This design was run with modified .lib files in place of the original ASAP7 PDK's. Gate delays, capacitances and power were changed (see the excerpt below), so these are not the results of the original ASAP7. The PDK's .lef, .gds and wire RC files are unchanged.

`config.mk`:
```
export PLATFORM = asap7
export DESIGN_NAME = mlsu_req_issue_flat
export DESIGN_NICKNAME = d
export VERILOG_FILES = /design/src/rtl/mlsu_req_issue_pkg.sv /design/src/rtl/mlsu_req_issue_if.sv /design/src/rtl/mlsu_inorder_tracker.sv /design/src/rtl/mlsu_req_issue.sv /design/src/flat_wrapper.sv
export SDC_FILE = /design/constraint.sdc
export NUM_CORES = 1
export LEC_CHECK = 0
export BUFFER_PORTS_ARGS = -buffer_cell BUFx2_ASAP7_75t_R
export CORE_MARGIN = 0.5
export CORE_UTILIZATION = 60
export CORNER = WC
export CTS_BUF_LIST = BUFx8_ASAP7_75t_R BUFx16f_ASAP7_75t_R
export DETAILED_ROUTE_END_ITERATION = 10
export PLACE_DENSITY = 0.82
export SLEW_MARGIN = 0
export SYNTH_ARGS = -nofsm -noshare
export SYNTH_HDL_FRONTEND = slang
export SYNTH_SLANG_ARGS = --single-unit
export WC_NLDM_LIB_FILES = /design/modified/asap7sc7p5t_AO_RVT_SS_nldm_211120.lib /design/modified/asap7sc7p5t_INVBUF_RVT_SS_nldm_220122.lib /design/modified/asap7sc7p5t_OA_RVT_SS_nldm_211120.lib /design/modified/asap7sc7p5t_SIMPLE_RVT_SS_nldm_211120.lib /design/modified/asap7sc7p5t_SEQ_RVT_SS_nldm_220123.lib
```
`constraint.sdc`:
```
# times in ps, capacitances in fF
create_clock -name clk_i -period 1101 [get_ports clk_i]
set_input_delay 0 -clock clk_i [delete_from_list [all_inputs] [get_ports clk_i]]
set_output_delay 0 -clock clk_i [all_outputs]
set_load 0.5 [all_outputs]
```
`src/rtl/mlsu_req_issue_pkg.sv`:
```
//==============================================================================
// Module      : mlsu_req_issue_pkg
// Description : Shared types for the matrix-LSU request issue stage.
// Revision    : 1.0 - initial release
//==============================================================================
`default_nettype none

package mlsu_req_issue_pkg;

    localparam int ID_WIDTH               = 3;
    localparam int DEFAULT_NR_OUTSTANDING = 4;

    typedef logic [ID_WIDTH-1:0] vid_t;

    typedef struct packed {
        vid_t reqId;
        logic isLoad;
    } pe_req_t;

    typedef enum logic [1:0] {
        DIR_IDLE = 2'd0,
        DIR_LD   = 2'd1,
        DIR_ST   = 2'd2
    } mlsu_issue_dir_e;

    typedef struct packed {
        vid_t id;
        logic is_load;
        logic done;
    } issue_entry_t;

endpackage

`default_nettype wire

```
`src/rtl/mlsu_req_issue_if.sv`:
```
//==============================================================================
// Module      : mlsu_req_issue_if
// Description : Sequencer / LSU / completion bundle of the request issue stage.
// Revision    : 1.0 - initial release
//==============================================================================
`default_nettype none

interface mlsu_req_issue_if
    import mlsu_req_issue_pkg::*;
#(
    parameter int NR_OUTSTANDING = DEFAULT_NR_OUTSTANDING
) ();

    logic                                    seq_req_valid_i;
    logic                                    seq_req_ready_o;
    pe_req_t                                 seq_req_i;
    logic                                    pe_req_valid_o;
    logic                                    pe_req_ready_i;
    pe_req_t                                 pe_req_o;
    logic                                    load_resp_valid_i;
    vid_t                                    load_resp_id_i;
    logic                                    store_resp_valid_i;
    vid_t                                    store_resp_id_i;
    logic                                    cmpl_valid_o;
    logic                                    cmpl_ready_i;
    vid_t                                    cmpl_id_o;
    logic                                    cmpl_is_load_o;
    logic [$clog2(NR_OUTSTANDING+1)-1:0]     inflight_cnt_o;
    logic                                    err_o;

    // Environment side (sequencer, LSU, completion consumer)
    modport master (
        output seq_req_valid_i, seq_req_i, pe_req_ready_i,
               load_resp_valid_i, load_resp_id_i, store_resp_valid_i, store_resp_id_i,
               cmpl_ready_i,
        input  seq_req_ready_o, pe_req_valid_o, pe_req_o, cmpl_valid_o, cmpl_id_o,
               cmpl_is_load_o, inflight_cnt_o, err_o
    );

    modport slave (
        input  seq_req_valid_i, seq_req_i, pe_req_ready_i,
               load_resp_valid_i, load_resp_id_i, store_resp_valid_i, store_resp_id_i,
               cmpl_ready_i,
        output seq_req_ready_o, pe_req_valid_o, pe_req_o, cmpl_valid_o, cmpl_id_o,
               cmpl_is_load_o, inflight_cnt_o, err_o
    );

endinterface

`default_nettype wire

```
`src/rtl/mlsu_inorder_tracker.sv`:
```
//==============================================================================
// Module      : mlsu_inorder_tracker
// Description : Circular in-flight table; marks completions, retires in order.
// Revision    : 1.0 - initial release
//==============================================================================
`default_nettype none

module mlsu_inorder_tracker
    import mlsu_req_issue_pkg::*;
#(
    parameter  int NR_OUTSTANDING = DEFAULT_NR_OUTSTANDING,
    localparam int IDX_W          = $clog2(NR_OUTSTANDING),
    localparam int CNT_W          = IDX_W + 1
) (
    input  logic             clk_i,
    input  logic             rst_i,
    input  logic             alloc_valid_i,
    input  vid_t             alloc_id_i,
    input  logic             alloc_is_load_i,
    input  logic             pend_i,
    input  logic             load_resp_valid_i,
    input  vid_t             load_resp_id_i,
    input  logic             store_resp_valid_i,
    input  vid_t             store_resp_id_i,
    input  logic             cmpl_ready_i,
    output logic             cmpl_valid_o,
    output vid_t             cmpl_id_o,
    output logic             cmpl_is_load_o,
    output logic             full_o,
    output logic [CNT_W-1:0] cnt_o,
    output logic             err_o
);

    issue_entry_t      r_table [NR_OUTSTANDING];
    logic [CNT_W-1:0]  r_head;
    logic [CNT_W-1:0]  r_tail;
    logic              r_err;

    logic [CNT_W-1:0]  w_cnt;
    logic [CNT_W-1:0]  w_issued;
    logic [IDX_W-1:0]  w_head_idx;
    logic [IDX_W-1:0]  w_tail_idx;
    logic [IDX_W-1:0]  w_scan_idx;
    logic [IDX_W-1:0]  w_ld_idx;
    logic [IDX_W-1:0]  w_st_idx;
    logic              w_ld_hit;
    logic              w_st_hit;
    logic              w_retire;

    assign w_head_idx = r_head[IDX_W-1:0];
    assign w_tail_idx = r_tail[IDX_W-1:0];
    assign w_cnt      = r_tail - r_head;
    // The youngest entry is not matchable while it still sits in the output register
    assign w_issued   = w_cnt - CNT_W'(pend_i);

    assign full_o         = (w_head_idx == w_tail_idx) && (r_head[IDX_W] != r_tail[IDX_W]);
    assign cnt_o          = w_cnt;
    assign err_o          = r_err;
    assign cmpl_valid_o   = r_table[w_head_idx].done;
    assign cmpl_id_o      = r_table[w_head_idx].id;
    assign cmpl_is_load_o = r_table[w_head_idx].is_load;
    assign w_retire       = cmpl_valid_o && cmpl_ready_i;

    // Scan oldest-first so duplicate ids resolve to the oldest outstanding entry
    always_comb begin
        w_ld_hit   = 1'b0;
        w_ld_idx   = '0;
        w_st_hit   = 1'b0;
        w_st_idx   = '0;
        w_scan_idx = '0;
        for (int k = 0; k < NR_OUTSTANDING; k++) begin
            w_scan_idx = w_head_idx + IDX_W'(k);
            if ((CNT_W'(k) < w_issued) && !r_table[w_scan_idx].done) begin
                if (!w_ld_hit && load_resp_valid_i && r_table[w_scan_idx].is_load &&
                    (r_table[w_scan_idx].id == load_resp_id_i)) begin
                    w_ld_hit = 1'b1;
                    w_ld_idx = w_scan_idx;
                end
                if (!w_st_hit && store_resp_valid_i && !r_table[w_scan_idx].is_load &&
                    (r_table[w_scan_idx].id == store_resp_id_i)) begin
                    w_st_hit = 1'b1;
                    w_st_idx = w_scan_idx;
                end
            end
        end
    end

    always_ff @(posedge clk_i or posedge rst_i) begin
        if (rst_i) begin
            r_head <= '0;
            r_tail <= '0;
            r_err  <= 1'b0;
            for (int i = 0; i < NR_OUTSTANDING; i++) begin
                r_table[i] <= '0;
            end
        end else begin
            if (w_ld_hit) begin
                r_table[w_ld_idx].done <= 1'b1;
            end
            if (w_st_hit) begin
                r_table[w_st_idx].done <= 1'b1;
            end
            if ((load_resp_valid_i && !w_ld_hit) || (store_resp_valid_i && !w_st_hit)) begin
                r_err <= 1'b1;
            end
            if (w_retire) begin
                r_table[w_head_idx].done <= 1'b0;
                r_head                   <= r_head + CNT_W'(1);
            end
            if (alloc_valid_i) begin
                r_table[w_tail_idx] <= '{id: alloc_id_i, is_load: alloc_is_load_i, done: 1'b0};
                r_tail              <= r_tail + CNT_W'(1);
            end
        end
    end

endmodule

`default_nettype wire

```
`src/rtl/mlsu_req_issue.sv`:
```
//==============================================================================
// Module      : mlsu_req_issue
// Description : Direction-ordered request issue with output register and
//               in-order completion tracking for the matrix LSU.
// Revision    : 1.0 - initial release
//==============================================================================
`default_nettype none

module mlsu_req_issue
    import mlsu_req_issue_pkg::*;
#(
    parameter int NR_OUTSTANDING = DEFAULT_NR_OUTSTANDING
) (
    input  logic             clk_i,
    input  logic             rst_i,
    mlsu_req_issue_if.slave  bus
);

    localparam int CNT_W = $clog2(NR_OUTSTANDING) + 1;

    mlsu_issue_dir_e   r_dir;
    logic              r_pe_valid;
    pe_req_t           r_pe_req;

    logic              w_dir_ok;
    logic              w_ready;
    logic              w_accept;
    logic              w_full;
    logic              w_retire;
    logic              w_cmpl_valid;
    logic [CNT_W-1:0]  w_cnt;

    always_comb begin
        w_dir_ok = 1'b0;
        case (r_dir)
            DIR_IDLE: w_dir_ok = 1'b1;
            DIR_LD:   w_dir_ok = bus.seq_req_i.isLoad;
            DIR_ST:   w_dir_ok = !bus.seq_req_i.isLoad;
            default:  w_dir_ok = 1'b0;
        endcase
    end

    // Gated by reset so every output reads 0 while reset is held
    assign w_ready  = !rst_i && !w_full && w_dir_ok && (!r_pe_valid || bus.pe_req_ready_i);
    assign w_accept = w_ready && bus.seq_req_valid_i;
    assign w_retire = w_cmpl_valid && bus.cmpl_ready_i;

    always_ff @(posedge clk_i or posedge rst_i) begin
        if (rst_i) begin
            r_dir      <= DIR_IDLE;
            r_pe_valid <= 1'b0;
            r_pe_req   <= '0;
        end else begin
            if (w_accept) begin
                r_pe_valid <= 1'b1;
                r_pe_req   <= bus.seq_req_i;
            end else if (bus.pe_req_ready_i) begin
                r_pe_valid <= 1'b0;
            end
            case (r_dir)
                DIR_IDLE: begin
                    if (w_accept) begin
                        r_dir <= bus.seq_req_i.isLoad ? DIR_LD : DIR_ST;
                    end
                end
                DIR_LD, DIR_ST: begin
                    if (w_retire && (w_cnt == CNT_W'(1)) && !w_accept) begin
                        r_dir <= DIR_IDLE;
                    end
                end
                default: r_dir <= DIR_IDLE;
            endcase
        end
    end

    mlsu_inorder_tracker #(
        .NR_OUTSTANDING (NR_OUTSTANDING)
    ) u_tracker (
        .clk_i              (clk_i),
        .rst_i              (rst_i),
        .alloc_valid_i      (w_accept),
        .alloc_id_i         (bus.seq_req_i.reqId),
        .alloc_is_load_i    (bus.seq_req_i.isLoad),
        .pend_i             (r_pe_valid),
        .load_resp_valid_i  (bus.load_resp_valid_i),
        .load_resp_id_i     (bus.load_resp_id_i),
        .store_resp_valid_i (bus.store_resp_valid_i),
        .store_resp_id_i    (bus.store_resp_id_i),
        .cmpl_ready_i       (bus.cmpl_ready_i),
        .cmpl_valid_o       (w_cmpl_valid),
        .cmpl_id_o          (bus.cmpl_id_o),
        .cmpl_is_load_o     (bus.cmpl_is_load_o),
        .full_o             (w_full),
        .cnt_o              (w_cnt),
        .err_o              (bus.err_o)
    );

    assign bus.seq_req_ready_o = w_ready;
    assign bus.pe_req_valid_o  = r_pe_valid;
    assign bus.pe_req_o        = r_pe_req;
    assign bus.cmpl_valid_o    = w_cmpl_valid;
    assign bus.inflight_cnt_o  = w_cnt;

endmodule

`default_nettype wire

```
`src/flat_wrapper.sv`:
```
// flat-port wrapper written by rule: the top's interface ports become plain ports
module mlsu_req_issue_flat import mlsu_req_issue_pkg::*;
#(
    parameter int NR_OUTSTANDING = DEFAULT_NR_OUTSTANDING
)
  (clk_i, rst_i, bus_seq_req_valid_i, bus_seq_req_i, bus_pe_req_ready_i, bus_load_resp_valid_i, bus_load_resp_id_i, bus_store_resp_valid_i, bus_store_resp_id_i, bus_cmpl_ready_i, bus_seq_req_ready_o, bus_pe_req_valid_o, bus_pe_req_o, bus_cmpl_valid_o, bus_cmpl_id_o, bus_cmpl_is_load_o, bus_inflight_cnt_o, bus_err_o);
  mlsu_req_issue_if #(.NR_OUTSTANDING(NR_OUTSTANDING)) bus_i ();
  input  logic clk_i;
  input  logic rst_i;
  input wire logic [$bits(bus_i.seq_req_valid_i)-1:0] bus_seq_req_valid_i;
  input wire logic [$bits(bus_i.seq_req_i)-1:0] bus_seq_req_i;
  input wire logic [$bits(bus_i.pe_req_ready_i)-1:0] bus_pe_req_ready_i;
  input wire logic [$bits(bus_i.load_resp_valid_i)-1:0] bus_load_resp_valid_i;
  input wire logic [$bits(bus_i.load_resp_id_i)-1:0] bus_load_resp_id_i;
  input wire logic [$bits(bus_i.store_resp_valid_i)-1:0] bus_store_resp_valid_i;
  input wire logic [$bits(bus_i.store_resp_id_i)-1:0] bus_store_resp_id_i;
  input wire logic [$bits(bus_i.cmpl_ready_i)-1:0] bus_cmpl_ready_i;
  output wire logic [$bits(bus_i.seq_req_ready_o)-1:0] bus_seq_req_ready_o;
  output wire logic [$bits(bus_i.pe_req_valid_o)-1:0] bus_pe_req_valid_o;
  output wire logic [$bits(bus_i.pe_req_o)-1:0] bus_pe_req_o;
  output wire logic [$bits(bus_i.cmpl_valid_o)-1:0] bus_cmpl_valid_o;
  output wire logic [$bits(bus_i.cmpl_id_o)-1:0] bus_cmpl_id_o;
  output wire logic [$bits(bus_i.cmpl_is_load_o)-1:0] bus_cmpl_is_load_o;
  output wire logic [$bits(bus_i.inflight_cnt_o)-1:0] bus_inflight_cnt_o;
  output wire logic [$bits(bus_i.err_o)-1:0] bus_err_o;
  assign bus_i.seq_req_valid_i = bus_seq_req_valid_i;
  assign bus_i.seq_req_i = bus_seq_req_i;
  assign bus_i.pe_req_ready_i = bus_pe_req_ready_i;
  assign bus_i.load_resp_valid_i = bus_load_resp_valid_i;
  assign bus_i.load_resp_id_i = bus_load_resp_id_i;
  assign bus_i.store_resp_valid_i = bus_store_resp_valid_i;
  assign bus_i.store_resp_id_i = bus_store_resp_id_i;
  assign bus_i.cmpl_ready_i = bus_cmpl_ready_i;
  assign bus_seq_req_ready_o = bus_i.seq_req_ready_o;
  assign bus_pe_req_valid_o = bus_i.pe_req_valid_o;
  assign bus_pe_req_o = bus_i.pe_req_o;
  assign bus_cmpl_valid_o = bus_i.cmpl_valid_o;
  assign bus_cmpl_id_o = bus_i.cmpl_id_o;
  assign bus_cmpl_is_load_o = bus_i.cmpl_is_load_o;
  assign bus_inflight_cnt_o = bus_i.inflight_cnt_o;
  assign bus_err_o = bus_i.err_o;
  mlsu_req_issue #(.NR_OUTSTANDING(NR_OUTSTANDING)) u_core (.clk_i(clk_i), .rst_i(rst_i), .bus(bus_i));
endmodule
```
`asap7_excerpts/config.mk`:
```
# From asap7/config.mk (excerpt)
# A value set with ?= is a default, which the design's own settings replace.
export DONT_USE_CELLS          = *x1p*_ASAP7* *xp*_ASAP7*
export DONT_USE_CELLS          += SDF* ICG*
export MIN_ROUTING_LAYER       ?= M2
export MIN_CLK_ROUTING_LAYER   ?= M4
export MAX_ROUTING_LAYER       ?= M7
```
`asap7_excerpts/tech.lef`:
```
# From asap7/lef/asap7_tech_1x_201209.lef (excerpt)
LAYER M1
  TYPE ROUTING ;
  DIRECTION VERTICAL ;
  PITCH 0.036 ;
  WIDTH 0.018 ;
END M1
LAYER M2
  TYPE ROUTING ;
  DIRECTION HORIZONTAL ;
  WIDTH 0.018 ;
  PITCH 0.045 0.036 ;
END M2
LAYER M3
  TYPE ROUTING ;
  DIRECTION VERTICAL ;
  PITCH 0.036 ;
  WIDTH 0.018 ;
END M3
LAYER M4
  TYPE ROUTING ;
  DIRECTION HORIZONTAL ;
  PITCH 0.048 ;
  WIDTH 0.024 ;
END M4
LAYER M5
  TYPE ROUTING ;
  DIRECTION VERTICAL ;
  PITCH 0.048 ;
  WIDTH 0.024 ;
END M5
LAYER M6
  TYPE ROUTING ;
  DIRECTION HORIZONTAL ;
  PITCH 0.064 ;
  WIDTH 0.032 ;
END M6
LAYER M7
  TYPE ROUTING ;
  DIRECTION VERTICAL ;
  PITCH 0.064 ;
  WIDTH 0.032 ;
  TYPE ROUTING ;
  DIRECTION VERTICAL ;
END M7
# From asap7/lef/asap7sc7p5t_28_R_1x_220121a.lef (excerpt)
SITE asap7sc7p5t
  CLASS CORE ;
  SIZE 0.054 BY 0.270 ;
END asap7sc7p5t
```
`asap7_excerpts/setRC.tcl`:
```
# From asap7/setRC.tcl (excerpt)
# kohm/um and fF/um, for estimates until the routed wires are extracted.
set_layer_rc -layer M2 -resistance 4.62311E-02 -capacitance 1.84542E-01
set_layer_rc -layer M3 -resistance 3.63251E-02 -capacitance 1.53955E-01
set_layer_rc -layer M4 -resistance 2.03083E-02 -capacitance 1.89434E-01
set_layer_rc -layer M5 -resistance 1.93005E-02 -capacitance 1.71593E-01
set_layer_rc -layer M6 -resistance 1.18619E-02 -capacitance 1.76146E-01
set_layer_rc -layer M7 -resistance 1.25311E-02 -capacitance 1.47030E-01
set_wire_rc -signal -resistance 3.23151E-02 -capacitance 1.73323E-01
set_wire_rc -clock -resistance 5.13971E-02 -capacitance 1.44549E-01
```
`asap7_excerpts/modified/cells.lib`:
```
/* modified .lib: these are not the original PDK's values */
/* Excerpt of the modified library that the flow read. It holds, for a selection of cell families,
   the type with the most total area after synthesis of the first run. It also covers part of the
   worst setup path after layout of the first run. Delay tables are given for some arcs of that
   path, cut to the rows and columns near its slews and loads. Where several tables fit an arc's
   edges, the slowest sets its delay; tables that set no delay on this path are left out. Further
   tables are examples, with their first few index points only. Units and nominal conditions, the
   same in each file, are given once. Other cells, attributes and tables are omitted. */
/* /design/modified/asap7sc7p5t_AO_RVT_SS_nldm_211120.lib (modified) */
library (asap7sc7p5t_AO_RVT_SS_nldm_211120) {
  delay_model : table_lookup;
  capacitive_load_unit (1,ff);
  leakage_power_unit : "1pW";
  time_unit : "1ps";
  voltage_unit : "1V";
  nom_voltage : 0.63;
  lu_table_template (delay_template_7x7_x1) {
    variable_1 : input_net_transition;
    variable_2 : total_output_net_capacitance;
  }
  cell (AO21x1_ASAP7_75t_R) {
    area : 0.08748;
    leakage_power () {
      value : 1356.23;
    }
    pin (Y) {
      direction : output;
      function : "(A1 * A2) + (B)";
    }
    pin (A1) {
      direction : input;
      capacitance : 0.571102;
    }
    pin (A2) {
      direction : input;
      capacitance : 0.58636;
    }
    pin (B) {
      direction : input;
      capacitance : 0.587347;
    }
  }
  cell (AO221x1_ASAP7_75t_R) {
    area : 0.1458;
    pin (Y) {
      direction : output;
      function : "(A1 * A2) + (B1 * B2) + (C)";
      timing () {
        related_pin : "A2";
        timing_sense : positive_unate;
        timing_type : combinational;
        when : "(A1 * B1 * !B2 * !C)";
        cell_fall (delay_template_7x7_x1) {
          index_1 ("5, 10, 20, 40");
          index_2 ("0.72, 1.44, 2.88");
          values ( \
            "31.1515, 35.0189, 41.3521", \
            "32.1154, 35.9857, 42.3389", \
            "33.6717, 37.5545, 43.8978", \
            "36.4009, 40.2963, 46.5924" \
          );
        }
      }
    }
    pin (A1) {
      direction : input;
      capacitance : 0.485242;
    }
    pin (A2) {
      direction : input;
      capacitance : 0.449181;
    }
    pin (B1) {
      direction : input;
      capacitance : 0.536858;
    }
    pin (B2) {
      direction : input;
      capacitance : 0.500678;
    }
    pin (C) {
      direction : input;
      capacitance : 0.497163;
    }
  }
}
/* /design/modified/asap7sc7p5t_INVBUF_RVT_SS_nldm_220122.lib (modified) */
library (asap7sc7p5t_INVBUF_RVT_SS_nldm_211120) {
  lu_table_template (delay_template_7x7_x1) {
    variable_1 : input_net_transition;
    variable_2 : total_output_net_capacitance;
  }
  cell (INVx2_ASAP7_75t_R) {
    area : 0.05832;
    pin (Y) {
      direction : output;
      function : "!A";
      timing () {
        related_pin : "A";
        timing_sense : negative_unate;
        timing_type : combinational;
        cell_rise (delay_template_7x7_x1) {
          index_1 ("20, 40, 80, 160");
          index_2 ("23.04, 46.08");
          values ( \
            "58.7423, 110.34", \
            "63.979, 115.468", \
            "74.6417, 125.97", \
            "96.1905, 147.353" \
          );
        }
      }
    }
    pin (A) {
      direction : input;
      capacitance : 0.909675;
    }
  }
}
/* /design/modified/asap7sc7p5t_SIMPLE_RVT_SS_nldm_211120.lib (modified) */
library (asap7sc7p5t_SIMPLE_RVT_SS_nldm_211120) {
  lu_table_template (delay_template_7x7_x1) {
    variable_1 : input_net_transition;
    variable_2 : total_output_net_capacitance;
  }
  cell (AND2x2_ASAP7_75t_R) {
    area : 0.08748;
    leakage_power () {
      value : 2055.2;
    }
    pin (Y) {
      direction : output;
      function : "(A * B)";
      timing () {
        related_pin : "A";
        timing_sense : positive_unate;
        timing_type : combinational;
        cell_rise (delay_template_7x7_x1) {
          index_1 ("5, 10");
          index_2 ("1.44, 2.88, 5.76");
          values ( \
            "34.2812, 41.155, 53.2618", \
            "36.0088, 42.8791, 54.9944" \
          );
        }
      }
    }
    pin (A) {
      direction : input;
      capacitance : 0.434071;
    }
    pin (B) {
      direction : input;
      capacitance : 0.475676;
    }
  }
  cell (OR5x1_ASAP7_75t_R) {
    area : 0.11664;
    pin (Y) {
      direction : output;
      function : "(A) + (B) + (C) + (D) + (E)";
      timing () {
        related_pin : "C";
        timing_sense : positive_unate;
        timing_type : combinational;
        cell_fall (delay_template_7x7_x1) {
          index_1 ("10, 20, 40, 80");
          index_2 ("2.88, 5.76, 11.52");
          values ( \
            "90.892, 109.836, 142.317", \
            "92.7842, 111.811, 144.258", \
            "96.3685, 115.336, 147.796", \
            "103.224, 122.145, 154.674" \
          );
        }
      }
    }
    pin (A) {
      direction : input;
      capacitance : 0.434752;
    }
    pin (B) {
      direction : input;
      capacitance : 0.391265;
    }
    pin (C) {
      direction : input;
      capacitance : 0.389875;
    }
    pin (D) {
      direction : input;
      capacitance : 0.391027;
    }
    pin (E) {
      direction : input;
      capacitance : 0.424503;
    }
  }
  cell (XNOR2x2_ASAP7_75t_R) {
    area : 0.16038;
    leakage_power () {
      value : 3279.96;
    }
    pin (Y) {
      direction : output;
      function : "(A * B) + (!A * !B)";
      timing () {
        related_pin : "A";
        timing_sense : positive_unate;
        timing_type : combinational;
        when : "B";
        cell_rise (delay_template_7x7_x1) {
          index_1 ("5, 10, 20");
          index_2 ("1.44, 2.88, 5.76");
          values ( \
            "28.0365, 33.2107, 42.1507", \
            "29.2001, 34.376, 43.317", \
            "31.4933, 36.6598, 45.6035" \
          );
        }
      }
    }
    pin (A) {
      direction : input;
      capacitance : 1.04654;
    }
    pin (B) {
      direction : input;
      capacitance : 0.996198;
    }
  }
}
/* /design/modified/asap7sc7p5t_SEQ_RVT_SS_nldm_220123.lib (modified) */
library (asap7sc7p5t_SEQ_RVT_SS_nldm_220123) {
  lu_table_template (delay_template_7x7) {
    variable_1 : input_net_transition;
    variable_2 : total_output_net_capacitance;
  }
  power_lut_template (passive_power_template_7x1) {
    variable_1 : input_transition_time;
  }
  cell (DFFASRHQNx1_ASAP7_75t_R) {
    area : 0.37908;
    leakage_power () {
      value : 4084.48;
    }
    pin (QN) {
      direction : output;
      function : "IQN";
      timing () {
        related_pin : "CLK";
        timing_sense : non_unate;
        timing_type : rising_edge;
        cell_rise (delay_template_7x7) {
          index_1 ("5, 10");
          index_2 ("0.72, 1.44, 2.88");
          values ( \
            "76.1652, 84.3773, 97.9946", \
            "78.0256, 86.2526, 99.866" \
          );
        }
      }
    }
    pin (CLK) {
      direction : input;
      capacitance : 0.338506;
      internal_power () {
        when : "(!D * !RESETN * !SETN * !QN)";
        rise_power (passive_power_template_7x1) {
          index_1 ("5, 10");
          values ( \
            "0.208023, 0.206482" \
          );
        }
      }
    }
    pin (D) {
      direction : input;
      capacitance : 0.411693;
    }
    pin (RESETN) {
      direction : input;
      capacitance : 0.54914;
    }
    pin (SETN) {
      direction : input;
      capacitance : 0.8006;
    }
    ff (IQN,IQNN) {
      clear : "!SETN";
      clocked_on : "CLK";
      next_state : "!D";
      preset : "!RESETN";
    }
  }
}
```
The following results are with the modified .lib, not the original.
* Word level (Yosys, flattened, before mapping)
Index checks and enable logic that the tools add are counted.
Cells by class: add/sub/neg operators 7, order comparisons 15, equal/unequal tests 15, mux-type cells 67, bitwise logic cells 7, reductions and logical operators 67
Operators with widths (count):
- $bwmux W20 | 4
- $mux W20 | 4
- $mux W5 | 9
- $bmux W5 S2 | 4
- $demux W5 S2 | 4
- $logic_and A1 B1 Y1 | 40
- $mux W2 | 19
- $eq A3 B3 Y1 | 8
- $ge A3 B3 Y1 const B | 7
- $logic_not A1 Y1 | 21
- $mux W1 | 21
- $not A2 Y3 | 7
- $lt A3 B1 Y1 const B | 4
- $add A3 B1 Y3 const B | 2
- $lt A1 B3 Y1 const A | 2
- $lt A2 B3 Y1 const A | 2
- $add A2 B2 Y2 const B | 2
- $ne A2 B1 Y1 const B | 2
- $pmux W2 S2 | 1
- $eq A3 B1 Y1 const B | 1
- $pmux W1 S3 | 1
- $sub A3 B1 Y3 | 1
- $sub A3 B3 Y3 | 1
- $add A2 B1 Y2 const B | 1
- other kinds (9) | 10
Word-level totals: register bits after elaboration 34, input bits 17, output and inout bits 15

* Logic depth before layout (Yosys ltp)
Gate-level depths: netlist of the first run.
depth after elaboration 39, depth in mapped cells 17, mapped depth without buffers 13

* Cells and area by module
From an unflattened synthesis of the first run, not the netlist that was laid out.
Second synthesis, totals: cells, all modules 384, area, all modules 49.776 um2
Modules (own cells, without submodules):
- mlsu_inorder_tracker | times used 1, cells each 341, area an instance 44.002 um2, seq. area each 10.235 um2
- mlsu_req_issue | times used 1, cells each 43, area an instance 5.774 um2, seq. area each 2.654 um2

* Least setup slack after synthesis of the first run
No wires, ideal clock.
kind reg2reg, start register u_core.u_tracker.r_head[0], end register u_core.u_tracker.r_table[0] (netlist name), library setup time 36.2 ps, arrival 863.1 ps, data required time 1064.8 ps, setup slack 201.7 ps, cell stages (with the launch flop) 16, path buffers 3, period minus slack after synthesis 899.3 ps, cell sequence DFFASRHQNx1 -> BUFx6f -> INVx2 -> BUFx2 -> BUFx2 -> AND2x2 -> FAx1 -> OR3x2 -> AND3x1 -> AOI211x1 -> OA211x2 -> NAND3x2 -> AND5x2 -> OA22x2 -> AO221x1 -> AND3x2
Between the ends: elaborated cells between the ends (all ways) 138
RTL lines:
- start: declaration | RTL line mlsu_inorder_tracker.sv:35 | logic [CNT_W-1:0] r_head;
- start signal: assignment | RTL line mlsu_inorder_tracker.sv:108 | r_head <= r_head + CNT_W'(1);
- $sub A3 B3 Y3 (*) | RTL line mlsu_inorder_tracker.sv:52 | assign w_cnt = r_tail - r_head;
- net bus_inflight_cnt_o[1] | RTL line flat_wrapper.sv:24 | output wire logic [$bits(bus_i.inflight_cnt_o)-1:0] bus_inflight_cnt_o;
- $sub A3 B1 Y3 (*) | RTL line mlsu_inorder_tracker.sv:54 | assign w_issued = w_cnt - CNT_W'(pend_i);
- $lt A1 B3 Y1 | RTL line mlsu_inorder_tracker.sv:73 | if ((CNT_W'(k) < w_issued) && !r_table[w_scan_idx].done) begin
- $logic_and A1 B1 Y1 | RTL line mlsu_inorder_tracker.sv:73
- $mux W1 | RTL line mlsu_inorder_tracker.sv:73
- $logic_not A1 Y1 | RTL line mlsu_inorder_tracker.sv:74 | if (!w_ld_hit && load_resp_valid_i && r_table[w_scan_idx].is_load &&
- $logic_and A1 B1 Y1 (3 in series) | RTL line mlsu_inorder_tracker.sv:74
- [19 not listed]
- $bwmux W20 | RTL line mlsu_inorder_tracker.sv:98 | r_table[w_ld_idx].done <= 1'b1;
- $mux W20 | RTL line mlsu_inorder_tracker.sv:97 | if (w_ld_hit) begin
- $bwmux W20 | RTL line mlsu_inorder_tracker.sv:101 | r_table[w_st_idx].done <= 1'b1;
- $mux W20 (*) | RTL line mlsu_inorder_tracker.sv:100 | if (w_st_hit) begin
- $bwmux W20 | RTL line mlsu_inorder_tracker.sv:107 | r_table[w_head_idx].done <= 1'b0;
- $mux W20 (*) | RTL line mlsu_inorder_tracker.sv:106 | if (w_retire) begin
- $bwmux W20 | RTL line mlsu_inorder_tracker.sv:111 | r_table[w_tail_idx] <= '{id: alloc_id_i, is_load: alloc_is_load_i, done: 1'b0};
- $mux W20 (*) | RTL line mlsu_inorder_tracker.sv:110 | if (alloc_valid_i) begin
- end signal: indexed assignment | RTL line mlsu_inorder_tracker.sv:111
- end: declaration | RTL line mlsu_inorder_tracker.sv:34 | issue_entry_t r_table [NR_OUTSTANDING];
The timed path passes the listed nets; every way through them passes the cells marked *. The select of a mux whose other input is x is not followed. A chain may end at the register's enable or synchronous reset.

* Worst setup path in the final report of the first run
start register u_core.u_tracker.r_head[0], end register u_core.u_tracker.r_table[15] (netlist name)
Between the ends: cells in the longest elaborated chain, start to end 39, elaborated cells between the ends (all ways) 138
RTL lines (RTL line):
- parallel branches: the longest is 38 deep, another holds $sub A3 B3 Y3
- $mux W20 (*) | mlsu_inorder_tracker.sv:110
Mark *: on every way between the ends. The select of a mux whose other input is x is not followed.

* Cells and area after synthesis of the first run, for the excerpt's cell types
Cells by type:
- DFFASRHQNx1 | count 34, area 12.889 um2
- XNOR2x2 | count 29, area 4.651 um2
- AO21x1 | count 37, area 3.237 um2
- AND2x2 | count 31, area 2.712 um2
- AO221x1 | count 4, area 0.583 um2
- OR5x1 | count 3, area 0.350 um2
- INVx2 | count 2, area 0.117 um2
- types not in the excerpt (36) | count 226, area 24.261 um2
- all cells | count 366, area 48.799 um2

* Worst setup path after layout of the first run, arc by arc
Loads are pin plus wire capacitance. Wire resistance can move a delay away from a plain table lookup.
Launch: kind reg2reg, clock arrival at the launching flip-flop 51.5 ps
Arcs:
- DFFASRHQNx1 | pins CLK to QN, edge in and out rise to fall, wire delay to the input 0.0 ps, input transition 16.2 ps, fanout 2, output load 1.58 fF, cell delay 96.1 ps, output arrival 147.6 ps
- INVx2 | pins A to Y, edge in and out fall to rise, wire delay to the input 0.1 ps, input transition 46.6 ps, fanout 28, output load 25.78 fF, cell delay 68.7 ps, output arrival 216.4 ps
- AND2x2 | pins B to Y, edge in and out rise to rise, wire delay to the input 2.1 ps, input transition 140.5 ps, fanout 1, output load 1.86 fF, cell delay 72.2 ps, output arrival 290.7 ps
- FAx1 | pins A to SN, edge in and out rise to fall, wire delay to the input 0.1 ps, input transition 30.7 ps, fanout 5, output load 4.23 fF, cell delay 157.4 ps, output arrival 448.2 ps
- OR3x2 | pins B to Y, edge in and out fall to fall, wire delay to the input 0.6 ps, input transition 186.6 ps, fanout 3, output load 2.25 fF, cell delay 93.7 ps, output arrival 542.5 ps
- [3 not listed]
- OR5x1 | pins C to Y, edge in and out fall to fall, wire delay to the input 0.0 ps, input transition 23.1 ps, fanout 6, output load 4.17 fF, cell delay 101.7 ps, output arrival 729.7 ps
- AND2x2 | pins A to Y, edge in and out fall to fall, wire delay to the input 0.3 ps, input transition 67.2 ps, fanout 1, output load 0.61 fF, cell delay 57.8 ps, output arrival 787.7 ps
- AO221x1 | pins A2 to Y, edge in and out fall to fall, wire delay to the input 0.0 ps, input transition 16.1 ps, fanout 4, output load 2.72 fF, cell delay 42.5 ps, output arrival 830.2 ps
- OR3x1 | pins B to Y, edge in and out fall to fall, wire delay to the input 0.1 ps, input transition 28.3 ps, fanout 1, output load 1.05 fF, cell delay 52.4 ps, output arrival 882.8 ps
- AOI21x1 | pins A2 to Y, edge in and out fall to rise, wire delay to the input 0.1 ps, input transition 23.1 ps, fanout 1, output load 0.64 fF, cell delay 13.2 ps, output arrival 896.1 ps
At the end point: arrival 896.1 ps, data required time 1122.5 ps, setup slack 226.4 ps

The following results are with the modified .lib, not the original.
==> results of run 1 <==
[report_power, final]
| group | total (mW) | internal (mW) | switching (mW) |
|---|---|---|---|
| combinational | 0.231 | 0.113 | 0.118 |
| clock | 0.0206 | 0.0118 | 0.00879 |
| sequential | 0.0632 | 0.0481 | 0.0150 |
[logic make-up after synthesis]
family          after synthesis  synth area share [%]
simple gates                122                  24.0
xor+xnor                     45                  14.8
other cells                   1                0.0896
buf+inv                      50                  6.54
compound gates              113                  27.8
flops                        34                  26.4
fa+ha+maj                     1                 0.418
[critical path: stages (launching register included)]
cell                     delay (ps)
DFFASRHQNx1_ASAP7_75t_R          96
INVx2_ASAP7_75t_R                69
AND2x2_ASAP7_75t_R               72
FAx1_ASAP7_75t_R                157
OR3x2_ASAP7_75t_R                94
AND3x1_ASAP7_75t_R               39
AOI211x1_ASAP7_75t_R             24
NAND2x1_ASAP7_75t_R              22
OR5x1_ASAP7_75t_R               102
AND2x2_ASAP7_75t_R               58
AO221x1_ASAP7_75t_R              42
OR3x1_ASAP7_75t_R                52
AOI21x1_ASAP7_75t_R              13
[cell usage after synthesis (2+ instances only)]
cell type / count
AND2x2_ASAP7_75t_R: 31
OA21x2_ASAP7_75t_R: 21
AND5x1_ASAP7_75t_R: 3
OAI22x1_ASAP7_75t_R: 4
INVx1_ASAP7_75t_R: 20
OR5x1_ASAP7_75t_R: 3
NAND2x1_ASAP7_75t_R: 25
AOI22x1_ASAP7_75t_R: 2
OR2x2_ASAP7_75t_R: 4
AOI21x1_ASAP7_75t_R: 11
INVx2_ASAP7_75t_R: 2
AO22x1_ASAP7_75t_R: 4
DFFASRHQNx1_ASAP7_75t_R: 34
NOR2x1_ASAP7_75t_R: 21
OA211x2_ASAP7_75t_R: 7
OR4x1_ASAP7_75t_R: 3
OAI21x1_ASAP7_75t_R: 5
BUFx2_ASAP7_75t_R: 21
AO211x2_ASAP7_75t_R: 5
NAND3x1_ASAP7_75t_R: 3
AOI211x1_ASAP7_75t_R: 7
BUFx3_ASAP7_75t_R: 6
XOR2x2_ASAP7_75t_R: 16
XNOR2x2_ASAP7_75t_R: 29
AO221x1_ASAP7_75t_R: 4
AND3x1_ASAP7_75t_R: 13
AO21x1_ASAP7_75t_R: 37
OR3x1_ASAP7_75t_R: 9
AOI221x1_ASAP7_75t_R: 2
[per-layer routing]
layer / wire, um / global-route usage, % / vias to the layer above
M5: 11 / 2.00 / 0
M6: 0 / 0 / 0
M4: 84 / 2.09 / 21
M2: 368 / 30.2 / 1984
M1: - / - / 1351
M7: 0 / 0 / -
M3: 486 / 24.3 / 205
[path summary, 6_finish.rpt]
| kind | startpoint | end | slack, ps |
|---|---|---|---|
| max | u_core.u_tracker.r_head[0] | u_core.u_tracker.r_table[15] | 226 |
| min | bus_load_resp_valid_i | u_core.u_tracker.err_o | 0.3 |
| max reg2reg | u_core.u_tracker.r_head[0] | u_core.u_tracker.r_table[15] | 226 |
| min reg2reg | u_core.u_tracker.r_table[14] | u_core.u_tracker.r_table[14] | 105 |
| max in group asynchronous | rst_i | u_core.u_tracker.r_table[17] | 1070 |
| min in group asynchronous | rst_i | u_core.u_tracker.r_tail[2] | 0.4 |
[layout by cell type (no fill, tap or decap), types with 2 or more instances in the layout]
cell	netlist	final
AO21x1_ASAP7_75t_R	37	37
DFFASRHQNx1_ASAP7_75t_R	34	34
TIEHIx1_ASAP7_75t_R	1	34
AOI211x1_ASAP7_75t_R	7	7
OA21x2_ASAP7_75t_R	21	21
BUFx3_ASAP7_75t_R	6	3
NOR2x1_ASAP7_75t_R	21	21
NAND3x1_ASAP7_75t_R	3	3
AND5x1_ASAP7_75t_R	3	3
INVx1_ASAP7_75t_R	20	21
AND3x1_ASAP7_75t_R	13	13
OA211x2_ASAP7_75t_R	7	7
BUFx2_ASAP7_75t_R	21	47
AO211x2_ASAP7_75t_R	5	5
AOI21x1_ASAP7_75t_R	11	11
XNOR2x2_ASAP7_75t_R	29	29
AOI22x1_ASAP7_75t_R	2	2
BUFx8_ASAP7_75t_R	0	6
AOI221x1_ASAP7_75t_R	2	2
OR2x2_ASAP7_75t_R	4	4
OR4x1_ASAP7_75t_R	3	3
OR3x1_ASAP7_75t_R	9	9
AO221x1_ASAP7_75t_R	4	4
AO22x1_ASAP7_75t_R	4	4
INVx2_ASAP7_75t_R	2	3
OR5x1_ASAP7_75t_R	3	3
XOR2x2_ASAP7_75t_R	16	16
AND2x2_ASAP7_75t_R	31	31
NAND2x1_ASAP7_75t_R	25	25
OAI22x1_ASAP7_75t_R	4	4
OAI21x1_ASAP7_75t_R	5	5
[sequential cells by signal, indices dropped and copies added (netlist names)]
signal,count
u_core.u_tracker.r_tail,3
u_core.r_dir,2
u_core.bus.pe_req_valid_o,1
u_core.bus.pe_req_o,4
u_core.u_tracker.r_head,3
u_core.u_tracker.err_o,1
u_core.u_tracker.r_table,20
[cell type report]
type                       instances  area share, %
tie                               34           2.71
clock buffer                       6           1.92
inverter                          22           1.81
timing repair buffer              50           6.73
multi-input combinational        281           59.6
clock inverter                     2          0.186
sequential                        34           23.5
tap                               66           3.51
==> impl_summary.log, run 1 <==
INFO  metric status = complete, no violations
INFO  metric holdBufCountCts = 16
INFO  metric finalHoldViolations = 0
INFO  metric h-tree-depth = 2
INFO  metric netlist.top_cell.by_area = DFFASRHQNx1_ASAP7_75t_R
INFO  metric cts.root.buffer_cell = BUFx8_ASAP7_75t_R
INFO  metric cts.clk_slew.worst_paths = 16 ps
INFO  metric synth_top_cells_by_area = DFFASRHQNx1_ASAP7_75t_R, XNOR2x2_ASAP7_75t_R, AO21x1_ASAP7_75t_R
INFO  metric placed_cells_incl_taps = 471
INFO  metric crit_path_end_kind = flip-flop
INFO  metric cts_inserted_buffers = 5
INFO  metric hold_class = primary input to flip-flop
INFO  metric fillCellCount = 453
INFO  metric crit_fanout = 28
INFO  metric postSynthAreaPerCell = 0.133 um^2
INFO  metric routedWlPerCell = 1.92 um
INFO  metric required = 1123 ps
INFO  metric ys_ff_latch = 34
INFO  metric achievable-frequency = 1140 MHz
INFO  metric layout_min_cycle_time = 875 ps
INFO  metric syn_inst_count = 366
INFO  metric postCtsResizedCells = 0
INFO  metric ys_types = 43
INFO  metric slew_headroom = 38.5%
INFO  metric finish.utilization = 68.6%
INFO  metric antenna_violating_nets_post_route = 0
INFO  metric synth-seq-area-share = 26.4%
INFO  metric globalRoute.totalOverflow = 0
INFO  metric drt_drc_violations_left = 0
INFO  metric max-vdd-ir-drop = 1.54 mV
INFO  metric clk_path_buf_depth = 2
INFO  metric antennaDiodeCount = 0
INFO  metric place_area = 52.5 um^2
INFO  metric tritoncts = done
INFO  metric first_global_vias = 3244
INFO  metric floorplan.io_pins = 32
INFO  metric maxCapViolations = 0
INFO  metric total_power = 314 uW
INFO  metric seqCellArea = 12.9 um^2
INFO  metric worst_hold_path.num_cells = 3
INFO  metric pre_cts_slack = 234 ps
INFO  metric fin_setup_tns = 0 ps
INFO  metric unrepaired_setup_endpoints_after_global_routing = false
INFO  metric io_buffers = 31
INFO  metric detail_route.wirelength = 950 um
INFO  metric stdcell_area = 54.8 um^2
INFO  metric tritoncts_num_sinks = 34
INFO  metric fin_worst_hold_slack = 0.300 ps
INFO  metric power_per_cell_area = 5740 nW/um^2
INFO  metric grt_max_degree = 40
INFO  metric postLayoutSetupSlackWorst = 226 ps
INFO  metric final_layout_size_suffix_gt1_share = 42.0%
INFO  metric detail_route.vias_per_cell = 7.19
INFO  metric fp-row-count = 33
INFO  metric final_cell_count_no_fill = 495
INFO  metric cp.arrival = 896 ps
INFO  metric yosys_warns = 1
INFO  metric netlist.area_leader.share = 26.4%
INFO  metric global_route_wire_length_before_repair = 1.54 mm
INFO  metric routed-via-count = 3561
INFO  metric power.leakage = 539 nW
INFO  metric die-area = 100 um^2
INFO  metric fp.coreArea = 79.9 um^2
INFO  metric skew = 1.79 ps
INFO  metric drtIter0Drc = 79
INFO  metric postCtsSetupBuffers = 0
INFO  metric drt_pass_1_iters = 4
INFO  metric hpwl = 714 um
INFO  metric globalplace.congestion = 0.600
INFO  metric criticalPathCategory = flip-flop to flip-flop
INFO  metric setup_viol = 0
INFO  metric nNetsFinal = 446
INFO  metric slew_violations = 0
INFO  metric asyncSetResetFlopFracSynth = 100%
INFO  metric chipWidth = 10.0 um
INFO  metric die-height = 10.0 um
INFO  metric area_occupied_by_multi_input_gates = 32.7 um^2
INFO  metric area_delta_synth_final = 12.3%
INFO  metric timing_worst_slew_pin_value = 197 ps
INFO  metric grt.total_usage = 12.1%
INFO  metric reg2reg_depth = 12
INFO  metric post-route-period-util = 79.4%
INFO  metric clock_latency = 51 ps
INFO  metric synthFlopType = DFFASRHQNx1_ASAP7_75t_R
INFO  metric timing.critical_path.from_type = flip-flop
INFO  metric synth.cell_area = 48.8 um^2
INFO  metric start_util = 61.1%
No activity file was read; power rests on OpenSTA's default activity.
==> run 2: changes to the inputs <==
--- a/config.mk
+++ b/config.mk
@@ -5,13 +5,14 @@
 export SDC_FILE = /design/constraint.sdc
 export NUM_CORES = 1
 export LEC_CHECK = 0
+export ABC_AREA = 1
 export BUFFER_PORTS_ARGS = -buffer_cell BUFx2_ASAP7_75t_R
 export CORE_MARGIN = 0.5
 export CORE_UTILIZATION = 60
 export CORNER = WC
 export CTS_BUF_LIST = BUFx8_ASAP7_75t_R BUFx16f_ASAP7_75t_R
 export DETAILED_ROUTE_END_ITERATION = 10
-export PLACE_DENSITY = 0.82
+export PLACE_DENSITY = 0.81
 export SLEW_MARGIN = 0
 export SYNTH_ARGS = -nofsm -noshare
 export SYNTH_HDL_FRONTEND = slang
==> constraint.sdc (replaced) <==
# times in ps, capacitances in fF
create_clock -name clk_i -period 850 [get_ports clk_i]
set_input_delay 0 -clock clk_i [delete_from_list [all_inputs] [get_ports clk_i]]
set_output_delay 0 -clock clk_i [all_outputs]
set_load 0.5 [all_outputs]
The following results are with the modified .lib, not the original.
==> impl_summary.log, run 2 <==
INFO  metric r2r_end = u_core.u_tracker.err_o (was u_core.u_tracker.r_table[15])
INFO  metric setup_viol = 0 (unchanged)
INFO  metric nNetsFinal = 691 (was 446)
INFO  metric cts_inserted_buffers = 5 (unchanged)
INFO  metric synth.cell_area = 66.8 um^2 (was 48.8 um^2)
INFO  metric seqCellArea = 12.9 um^2 (unchanged)
INFO  metric post-route-period-util = 73.6% (was 79.4%)
INFO  metric drt_pass_1_iters = 3 (was 4)
INFO  metric critical_path.n_buffers_inverters = 8 (was 1)
INFO  metric fp-row-count = 38 (was 33)
INFO  metric grt.total_usage = 11.7% (was 12.1%)
INFO  metric fin_setup_tns = 0 ps (unchanged)
INFO  metric synthFlopType = DFFASRHQNx1_ASAP7_75t_R (unchanged)
INFO  metric crit_path_top_delay_cell = FAx1_ASAP7_75t_R (unchanged)
INFO  metric crit-reg2reg-launch = u_core.u_tracker.r_tail[0] (was u_core.u_tracker.r_head[0])
INFO  metric routed-via-count = 4805 (was 3561)
INFO  metric crit_fanout = 7 (was 28)
INFO  metric hpwl = 1.01 mm (was 714 um)
INFO  metric critPathMaxStageDelay = 134 ps (was 157 ps)
INFO  metric synth_top_cells_by_area = NOR2x1_ASAP7_75t_R, DFFASRHQNx1_ASAP7_75t_R, AOI21x1_ASAP7_75t_R (was DFFASRHQNx1_ASAP7_75t_R, XNOR2x2_ASAP7_75t_R, AO21x1_ASAP7_75t_R)
INFO  metric netlist.area_leader.share = 22.8% (was 26.4%)
INFO  metric die-area = 133 um^2 (was 100 um^2)
INFO  metric h-tree-depth = 2 (unchanged)
INFO  metric worst_path_most_repeated_cell = INVx1_ASAP7_75t_R (was AND2x2_ASAP7_75t_R)
INFO  metric postCtsSetupBuffers = 0 (unchanged)
INFO  metric most-common-layout-cells = NOR2x1_ASAP7_75t_R, INVx1_ASAP7_75t_R, AOI21x1_ASAP7_75t_R, BUFx2_ASAP7_75t_R, OAI21x1_ASAP7_75t_R (was BUFx2_ASAP7_75t_R, AO21x1_ASAP7_75t_R, DFFASRHQNx1_ASAP7_75t_R, TIEHIx1_ASAP7_75t_R, AND2x2_ASAP7_75t_R)
INFO  metric fillCellCount = 584 (was 453)
INFO  metric layout_min_cycle_time = 626 ps (was 875 ps)
INFO  metric power_per_cell_area = 6950 nW/um^2 (was 5740 nW/um^2)
INFO  metric finalHoldViolations = 0 (unchanged)
INFO  metric crit_chain = INVx1 -> NOR2x1 -> FAx1 -> INVx1 -> AOI21x1 -> NOR2x1 -> AO31x2 -> INVx1 -> AOI22x1 -> INVx1 -> NOR2x1 -> INVx1 -> NOR2x1 -> AOI221x1 -> BUFx2 -> INVx1 -> BUFx2 (was INVx2 -> AND2x2 -> FAx1 -> OR3x2 -> AND3x1 -> AOI211x1 -> NAND2x1 -> OR5x1 -> AND2x2 -> AO221x1 -> OR3x1 -> AOI21x1)
INFO  metric ys_ff_latch = 34 (unchanged)
INFO  metric global_route_wire_length_before_repair = 2.07 mm (was 1.54 mm)
INFO  metric cts.root.buffer_cell = BUFx8_ASAP7_75t_R (unchanged)
INFO  metric maxCapViolations = 0 (unchanged)
INFO  metric netlist.top_cell.by_area = NOR2x1_ASAP7_75t_R (was DFFASRHQNx1_ASAP7_75t_R)
INFO  metric crit_start = u_core.u_tracker.r_tail[0] (was u_core.u_tracker.r_head[0])
INFO  metric floorplan.io_pins = 32 (unchanged)
INFO  metric drt_drc_violations_left = 0 (unchanged)
INFO  metric route.layer.m2.wl = 475 um (was 368 um)
INFO  metric required = 873 ps (was 1123 ps)
INFO  metric asyncSetResetFlopFracSynth = 100% (unchanged)
INFO  metric fp.coreArea = 107 um^2 (was 79.9 um^2)
INFO  metric status = complete, no violations (unchanged)
INFO  metric reg2reg_depth = 17 (was 12)
INFO  metric die-height = 11.5 um (was 10.0 um)
INFO  metric ys_types = 35 (was 43)
INFO  metric drtIter0Drc = 80 (was 79)
INFO  metric final_layout_size_suffix_gt1_share = 15.4% (was 42.0%)
INFO  metric globalplace.congestion = 0.586 (was 0.600)
INFO  metric area_delta_synth_final = 8.06% (was 12.3%)
INFO  metric clk_path_buf_depth = 2 (unchanged)
INFO  metric yosysMostFrequentCell = NOR2x1_ASAP7_75t_R (was AO21x1_ASAP7_75t_R)
INFO  metric achievable-frequency = 1600 MHz (was 1140 MHz)
INFO  metric start_util = 62.1% (was 61.1%)
INFO  metric routedWlPerCell = 1.64 um (was 1.92 um)
INFO  metric detail_route.wirelength = 1.23 mm (was 950 um)
INFO  metric io_buffers = 31 (unchanged)
INFO  metric syn_inst_count = 608 (was 366)
INFO  metric mostFrequentLayoutCell = NOR2x1_ASAP7_75t_R (was BUFx2_ASAP7_75t_R)
INFO  metric yosys_warns = 1 (unchanged)
INFO  metric power.leakage = 663 nW (was 539 nW)
INFO  metric grt_max_degree = 49 (was 40)
INFO  metric tritoncts_num_sinks = 34 (unchanged)
INFO  metric hold_class = primary input to asynchronous set/reset pin (was primary input to flip-flop)
INFO  metric largest_reg_flops = 20 (unchanged)
INFO  metric slew_headroom = 39.8% (was 38.5%)
INFO  metric cp.arrival = 649 ps (was 896 ps)
INFO  metric timing.critical_path.from_type = flip-flop (unchanged)
INFO  metric detail_route_m3_wl = 630 um (was 486 um)
INFO  metric endpoint = u_core.u_tracker.err_o (was u_core.u_tracker.r_table[15])
INFO  metric slew_violations = 0 (unchanged)
INFO  metric place_area = 69.9 um^2 (was 52.5 um^2)
INFO  metric cts.clk_slew.worst_paths = 17 ps (was 16 ps)
INFO  metric postSynthAreaPerCell = 0.110 um^2 (was 0.133 um^2)
INFO  metric unrepaired_setup_endpoints_after_global_routing = false (unchanged)
INFO  metric criticalPathCategory = flip-flop to flip-flop (unchanged)
INFO  metric clock_latency = 52 ps (was 51 ps)
INFO  metric tritoncts = done (unchanged)
INFO  metric detail_route.vias_per_cell = 6.41 (was 7.19)
INFO  metric globalRoute.totalOverflow = 0 (unchanged)
INFO  metric postCtsResizedCells = 0 (unchanged)
INFO  metric skew = 2.73 ps (was 1.79 ps)
INFO  metric top_register = u_core.u_tracker.r_table (unchanged)
INFO  metric antenna_violating_nets_post_route = 0 (unchanged)
INFO  metric r2r_setup_slack = 224 ps (was 226 ps)
INFO  metric worst_path_dominant_cell_family = buffers and inverters (was simple AND/OR/NAND/NOR gates)
INFO  metric area_occupied_by_multi_input_gates = 43.9 um^2 (was 32.7 um^2)
INFO  metric max-vdd-ir-drop = 3.49 mV (was 1.54 mV)
INFO  metric route.m4.wl = 108 um (was 84 um)
INFO  metric synth-seq-area-share = 19.3% (was 26.4%)
INFO  metric crit_path_end_kind = flip-flop (unchanged)
INFO  metric first_global_vias = 4497 (was 3244)
INFO  metric stdcell_area = 72.2 um^2 (was 54.8 um^2)
INFO  metric antennaDiodeCount = 0 (unchanged)
INFO  metric critical_path_depth = 17 (was 12)
INFO  metric chipWidth = 11.5 um (was 10.0 um)
INFO  metric timing_worst_slew_pin_value = 192 ps (was 197 ps)
INFO  metric netlist_top_cells_count = NOR2x1_ASAP7_75t_R, INVx1_ASAP7_75t_R, AOI21x1_ASAP7_75t_R, OAI21x1_ASAP7_75t_R, DFFASRHQNx1_ASAP7_75t_R (was AO21x1_ASAP7_75t_R, DFFASRHQNx1_ASAP7_75t_R, AND2x2_ASAP7_75t_R, XNOR2x2_ASAP7_75t_R, NAND2x1_ASAP7_75t_R)
[run 2: report_power, final]
group          internal, mW  switching, mW  total [mW]
Sequential           0.0595         0.0189      0.0785
Combinational         0.131          0.264       0.396
Clock                0.0153         0.0121      0.0275
Total                 0.206          0.295       0.502
[run 2: cell type report]
| type | instances | area share [%] |
|---|---|---|
| Multi-Input combinational cell | 400 | 60.9 |
| Sequential cell | 34 | 17.9 |
| Inverter | 148 | 9.34 |
| Timing Repair Buffer | 50 | 5.21 |
| Tap cell | 76 | 3.07 |
| Tie cell | 34 | 2.06 |
| Clock buffer | 6 | 1.45 |
| Clock inverter | 2 | 0.141 |
[run 2: kinds of logic (layout without fill, tap and decap cells)]
family | Yosys count | count (layout) | synth area share, %
compound gates | 146 | 146 | 25.9
xor+xnor | 13 | 13 | 3.17
fa+ha+maj | 1 | 1 | 0.306
buf+inv | 173 | 206 | 14.9
flops | 34 | 34 | 19.3
other cells | 1 | 34 | 0.0655
simple gates | 240 | 240 | 36.4
[run 2: per-stage QoR]
step	hold WS, ps	power [mW]	setup slack [ps]	util (%)	std cells
after floorplan	-4.50	0.444	257	-	641
after global placement	19.6	0.467	248	65.0	727
after detailed placement	20.1	0.473	236	65.0	727
after CTS	0.894	0.503	225	67.1	750
after global routing	3.47	0.527	201	67.1	750
final	0.876	0.502	224	67.1	750
[run 2: worst min path at each step]
stage / endpoint / slack [ps] / depth (start not counted)
2_1_floorplan: u_core.u_tracker.err_o / -5 / 2
6_report: u_core.u_tracker.r_table[19] / 0.9 / 4
3_5_place_dp: u_core.u_tracker.err_o / 20 / 3
5_1_grt: u_core.u_tracker.err_o / 3 / 5
3_3_place_gp: u_core.u_tracker.err_o / 20 / 3
4_1_cts: u_core.u_tracker.err_o / 0.9 / 5
[run 2: repair_timing]
action | CTS | global route
endpoints found under the hold margin | 46 | 0
hold buffers | 15 | 0
setup endpoints to repair | 0 | 0
[run 2: routing by layer]
metal | up-vias | part of all wire (%) | track usage (%)
M1 | 1958 | - | -
M6 | 0 | 0 | 0
M2 | 2595 | 39 | 28.8
M7 | - | 0 | 0
M5 | 0 | 1.1 | 1.66
M4 | 22 | 8.8 | 2.14
M3 | 230 | 51 | 24.2
[run 2: worst min-delay path, delay by kind of cell]
family | cells | cell delay (ps)
buffers and inverters | 4 | 97
==> run 3: changes to the inputs <==
--- a/config.mk
+++ b/config.mk
@@ -8,11 +8,11 @@
 export ABC_AREA = 1
 export BUFFER_PORTS_ARGS = -buffer_cell BUFx2_ASAP7_75t_R
 export CORE_MARGIN = 0.5
-export CORE_UTILIZATION = 60
+export CORE_UTILIZATION = 56
 export CORNER = WC
 export CTS_BUF_LIST = BUFx8_ASAP7_75t_R BUFx16f_ASAP7_75t_R
 export DETAILED_ROUTE_END_ITERATION = 10
-export PLACE_DENSITY = 0.81
+export PLACE_DENSITY = 0.79
 export SLEW_MARGIN = 0
 export SYNTH_ARGS = -nofsm -noshare
 export SYNTH_HDL_FRONTEND = slang
==> constraint.sdc (replaced) <==
# times in ps, capacitances in fF
create_clock -name clk_i -period 570 [get_ports clk_i]
set_input_delay 0 -clock clk_i [delete_from_list [all_inputs] [get_ports clk_i]]
set_output_delay 0 -clock clk_i [all_outputs]
set_load 0.5 [all_outputs]
The following results are with the modified .lib, not the original.
==> impl_summary.log, run 3 (same netlist as run 2, synthesis figures left out) <==
INFO  metric antenna_violating_nets_post_route = 0 (unchanged)
INFO  metric hpwl = 1.05 mm (was 1.01 mm)
INFO  metric global_route_wire_length_before_repair = 2.09 mm (was 2.07 mm)
INFO  metric fp.coreArea = 117 um^2 (was 107 um^2)
INFO  metric placed_cells_incl_taps = 738 (was 727)
INFO  metric clock_latency = 53 ps (was 52 ps)
INFO  metric timing_worst_slew_pin_value = 170 ps (was 192 ps)
INFO  metric largest_reg_flops = 20 (unchanged)
INFO  metric slew_headroom = 46.8% (was 39.8%)
INFO  metric setup_viol = 0 (unchanged)
INFO  metric tritoncts = done (unchanged)
INFO  metric crit_path_top_delay_cell = DFFASRHQNx1_ASAP7_75t_R (was FAx1_ASAP7_75t_R)
INFO  metric routed-via-count = 4843 (was 4805)
INFO  metric crit_path_end_kind = flip-flop (unchanged)
INFO  metric detail_route_m3_wl = 658 um (was 630 um)
INFO  metric crit_chain = BUFx10 -> INVx6 -> NOR2x2 -> NOR2x2 -> BUFx3 -> NOR2x1 -> INVx1 -> AOI21x1 -> OAI21x1 -> NOR2x1 -> INVx2 -> NOR3x1 -> INVx1 -> AOI21x1 -> AOI211x1 -> INVx2 -> NOR2x1 -> INVx1 -> AOI21x1 (was INVx1 -> NOR2x1 -> FAx1 -> INVx1 -> AOI21x1 -> NOR2x1 -> AO31x2 -> INVx1 -> AOI22x1 -> INVx1 -> NOR2x1 -> INVx1 -> NOR2x1 -> AOI221x1 -> BUFx2 -> INVx1 -> BUFx2)
INFO  metric pre_cts_slack = -11.9 ps (was 236 ps)
INFO  metric first_global_vias = 4650 (was 4497)
INFO  metric hold_class = primary input to flip-flop (was primary input to asynchronous set/reset pin)
INFO  metric worst_path_dominant_cell_family = buffers and inverters (unchanged)
INFO  metric io_buffers = 31 (unchanged)
INFO  metric slew_violations = 0 (unchanged)
INFO  metric start_util = 57.0% (was 62.1%)
INFO  metric cts.root.buffer_cell = BUFx8_ASAP7_75t_R (unchanged)
INFO  metric achievable-frequency = 1810 MHz (was 1600 MHz)
INFO  metric fp-row-count = 40 (was 38)
INFO  metric finalHoldViolations = 0 (unchanged)
INFO  metric power_per_cell_area = 10500 nW/um^2 (was 6950 nW/um^2)
INFO  metric criticalPathCategory = flip-flop to flip-flop (unchanged)
INFO  metric detail_route.wirelength = 1.25 mm (was 1.23 mm)
INFO  metric grt.total_usage = 11.6% (was 11.7%)
INFO  metric die-height = 11.9 um (was 11.5 um)
INFO  metric critPathMaxStageDelay = 100 ps (was 134 ps)
INFO  metric use_m4 = 2.49% (was 2.14%)
INFO  metric die-area = 142 um^2 (was 133 um^2)
INFO  metric post-route-period-util = 96.8% (was 73.6%)
INFO  metric required = 594 ps (was 873 ps)
INFO  metric status = complete, no violations (unchanged)
INFO  metric mostFrequentLayoutCell = NOR2x1_ASAP7_75t_R (unchanged)
INFO  metric top_register = u_core.u_tracker.r_table (unchanged)
INFO  metric route.layer.m2.wl = 486 um (was 475 um)
INFO  metric globalRoute.totalOverflow = 0 (unchanged)
INFO  metric global_route.peak_usage_layer = M2 (unchanged)
INFO  metric maxCapViolations = 0 (unchanged)
INFO  metric routedWlPerCell = 1.62 um (was 1.64 um)
INFO  metric drt_pass_1_iters = 4 (was 3)
INFO  metric crit_fanout = 48 (was 7)
INFO  metric nNetsFinal = 708 (was 691)
INFO  metric clk_path_buf_depth = 2 (unchanged)
INFO  metric max-vdd-ir-drop = 5.41 mV (was 3.49 mV)
INFO  metric postLayoutSetupSlackWorst = 18.3 ps (was 224 ps)
INFO  metric floorplan.io_pins = 32 (unchanged)
INFO  metric h-tree-depth = 2 (unchanged)
INFO  metric drtIter0Drc = 66 (was 80)
INFO  metric final_layout_size_suffix_gt1_share = 18.2% (was 15.4%)
INFO  metric critical_path.n_buffers_inverters = 8 (unchanged)
INFO  metric cts_inserted_buffers = 5 (unchanged)
INFO  metric antennaDiodeCount = 0 (unchanged)
INFO  metric layout_min_cycle_time = 552 ps (was 626 ps)
INFO  metric grt_max_degree = 49 (unchanged)
INFO  metric timing.critical_path.from_type = flip-flop (unchanged)
INFO  metric area_delta_synth_final = 11.4% (was 8.06%)
INFO  metric most-common-layout-cells = NOR2x1_ASAP7_75t_R, INVx1_ASAP7_75t_R, AOI21x1_ASAP7_75t_R, BUFx2_ASAP7_75t_R, OAI21x1_ASAP7_75t_R (unchanged)
INFO  metric skew = 2.29 ps (was 2.73 ps)
INFO  metric globalplace.congestion = 0.609 (was 0.586)
INFO  metric drt_drc_violations_left = 0 (unchanged)
INFO  metric tritoncts_num_sinks = 34 (unchanged)
INFO  metric power.leakage = 699 nW (was 663 nW)
INFO  metric cp.arrival = 576 ps (was 649 ps)
INFO  metric grt.m2_usage = 26.9% (was 28.8%)
INFO  metric detail_route.vias_per_cell = 6.28 (was 6.41)
INFO  metric grt_util_m3 = 24.9% (was 24.2%)
INFO  metric final_cell_count_no_fill = 771 (was 750)
INFO  metric chipWidth = 11.9 um (was 11.5 um)
INFO  metric route.m4.wl = 89 um (was 108 um)
INFO  metric cts.clk_slew.worst_paths = 17 ps (about the same)
==> run 3: cell count changes in the layout (fill, tap and decap cells not counted), sizes merged <==
| cell | change |
|---|---|
| BUF | +17 |
==> run 3: cell type report <==
| class | instances | area (um^2) |
|---|---|---|
| sequential | 34 | 12.9 |
| clock buffer | 6 | 1.20 |
| multi-input combinational | 400 | 44.2 |
| fill | 631 | 42.8 |
| clock inverter | 2 | 0.146 |
| timing repair buffer | 67 | 5.42 |
| tap | 80 | 2.33 |
| tie | 34 | 1.49 |
| inverter | 148 | 6.75 |
==> run 3: power by group <==
part / switching (mW) / internal, mW / total (mW)
Clock: 0.0189 / 0.0271 / 0.0460
Combinational: 0.406 / 0.215 / 0.622
Sequential: 0.0255 / 0.0888 / 0.114
==> run 3: metal layers <==
metal	share of wire, %	vias to the layer above
M3	53	201
M7	0	-
M1	-	1989
M6	0	0
M4	7.1	23
M5	0.96	0
M2	39	2630
==> run 3: worst min-delay path: cells and delay by family <==
| kind | cells | cell delay [ps] |
|---|---|---|
| AO/OA/AOI/OAI | 1 | 12 |
| buffers and inverters | 4 | 65 |
==> run 3: worst paths after layout <==
path,depth (start not counted),slack (ps),from,to
max in group asynchronous,4,530,rst_i,u_core.u_tracker.err_o
min,5,2,bus_store_resp_valid_i,u_core.u_tracker.err_o
max,19,18,u_core.u_tracker.r_head[0],u_core.u_tracker.r_table[15]
max reg2reg,19,18,u_core.u_tracker.r_head[0],u_core.u_tracker.r_table[15]
min in group asynchronous,4,7,rst_i,u_core.bus.pe_req_o[3]
min reg2reg,3,82,u_core.bus.pe_req_o[3],u_core.bus.pe_req_o[3]
==> run 3: what timing repair did <==
action / 4_1_cts / 5_1_grt
setup endpoints to repair: 4 / 5
endpoints found under the hold margin: 47 / 0
pin swaps: 0 / 2
hold buffers: 15 / 0
resized for setup: 2 / 0
setup buffers: 0 / 10
gates cloned: 0 / 0
==> run 3: through the flow <==
stage                     hold WS (ps)  total power [mW]  setup TNS (ps)  utilization (%)  instance area [um^2]
after floorplan                  -4.50             0.668           -37.0                -                  68.7
after CTS                        0.591             0.769               0             62.7                  73.5
after detailed placement          19.5             0.720           -32.0             60.6                  71.0
after global routing              4.04             0.823           -4.44             63.5                  74.4
final                             1.64             0.782               0             63.5                  74.4
after global placement            18.7             0.709           -1.96             60.6                  71.0
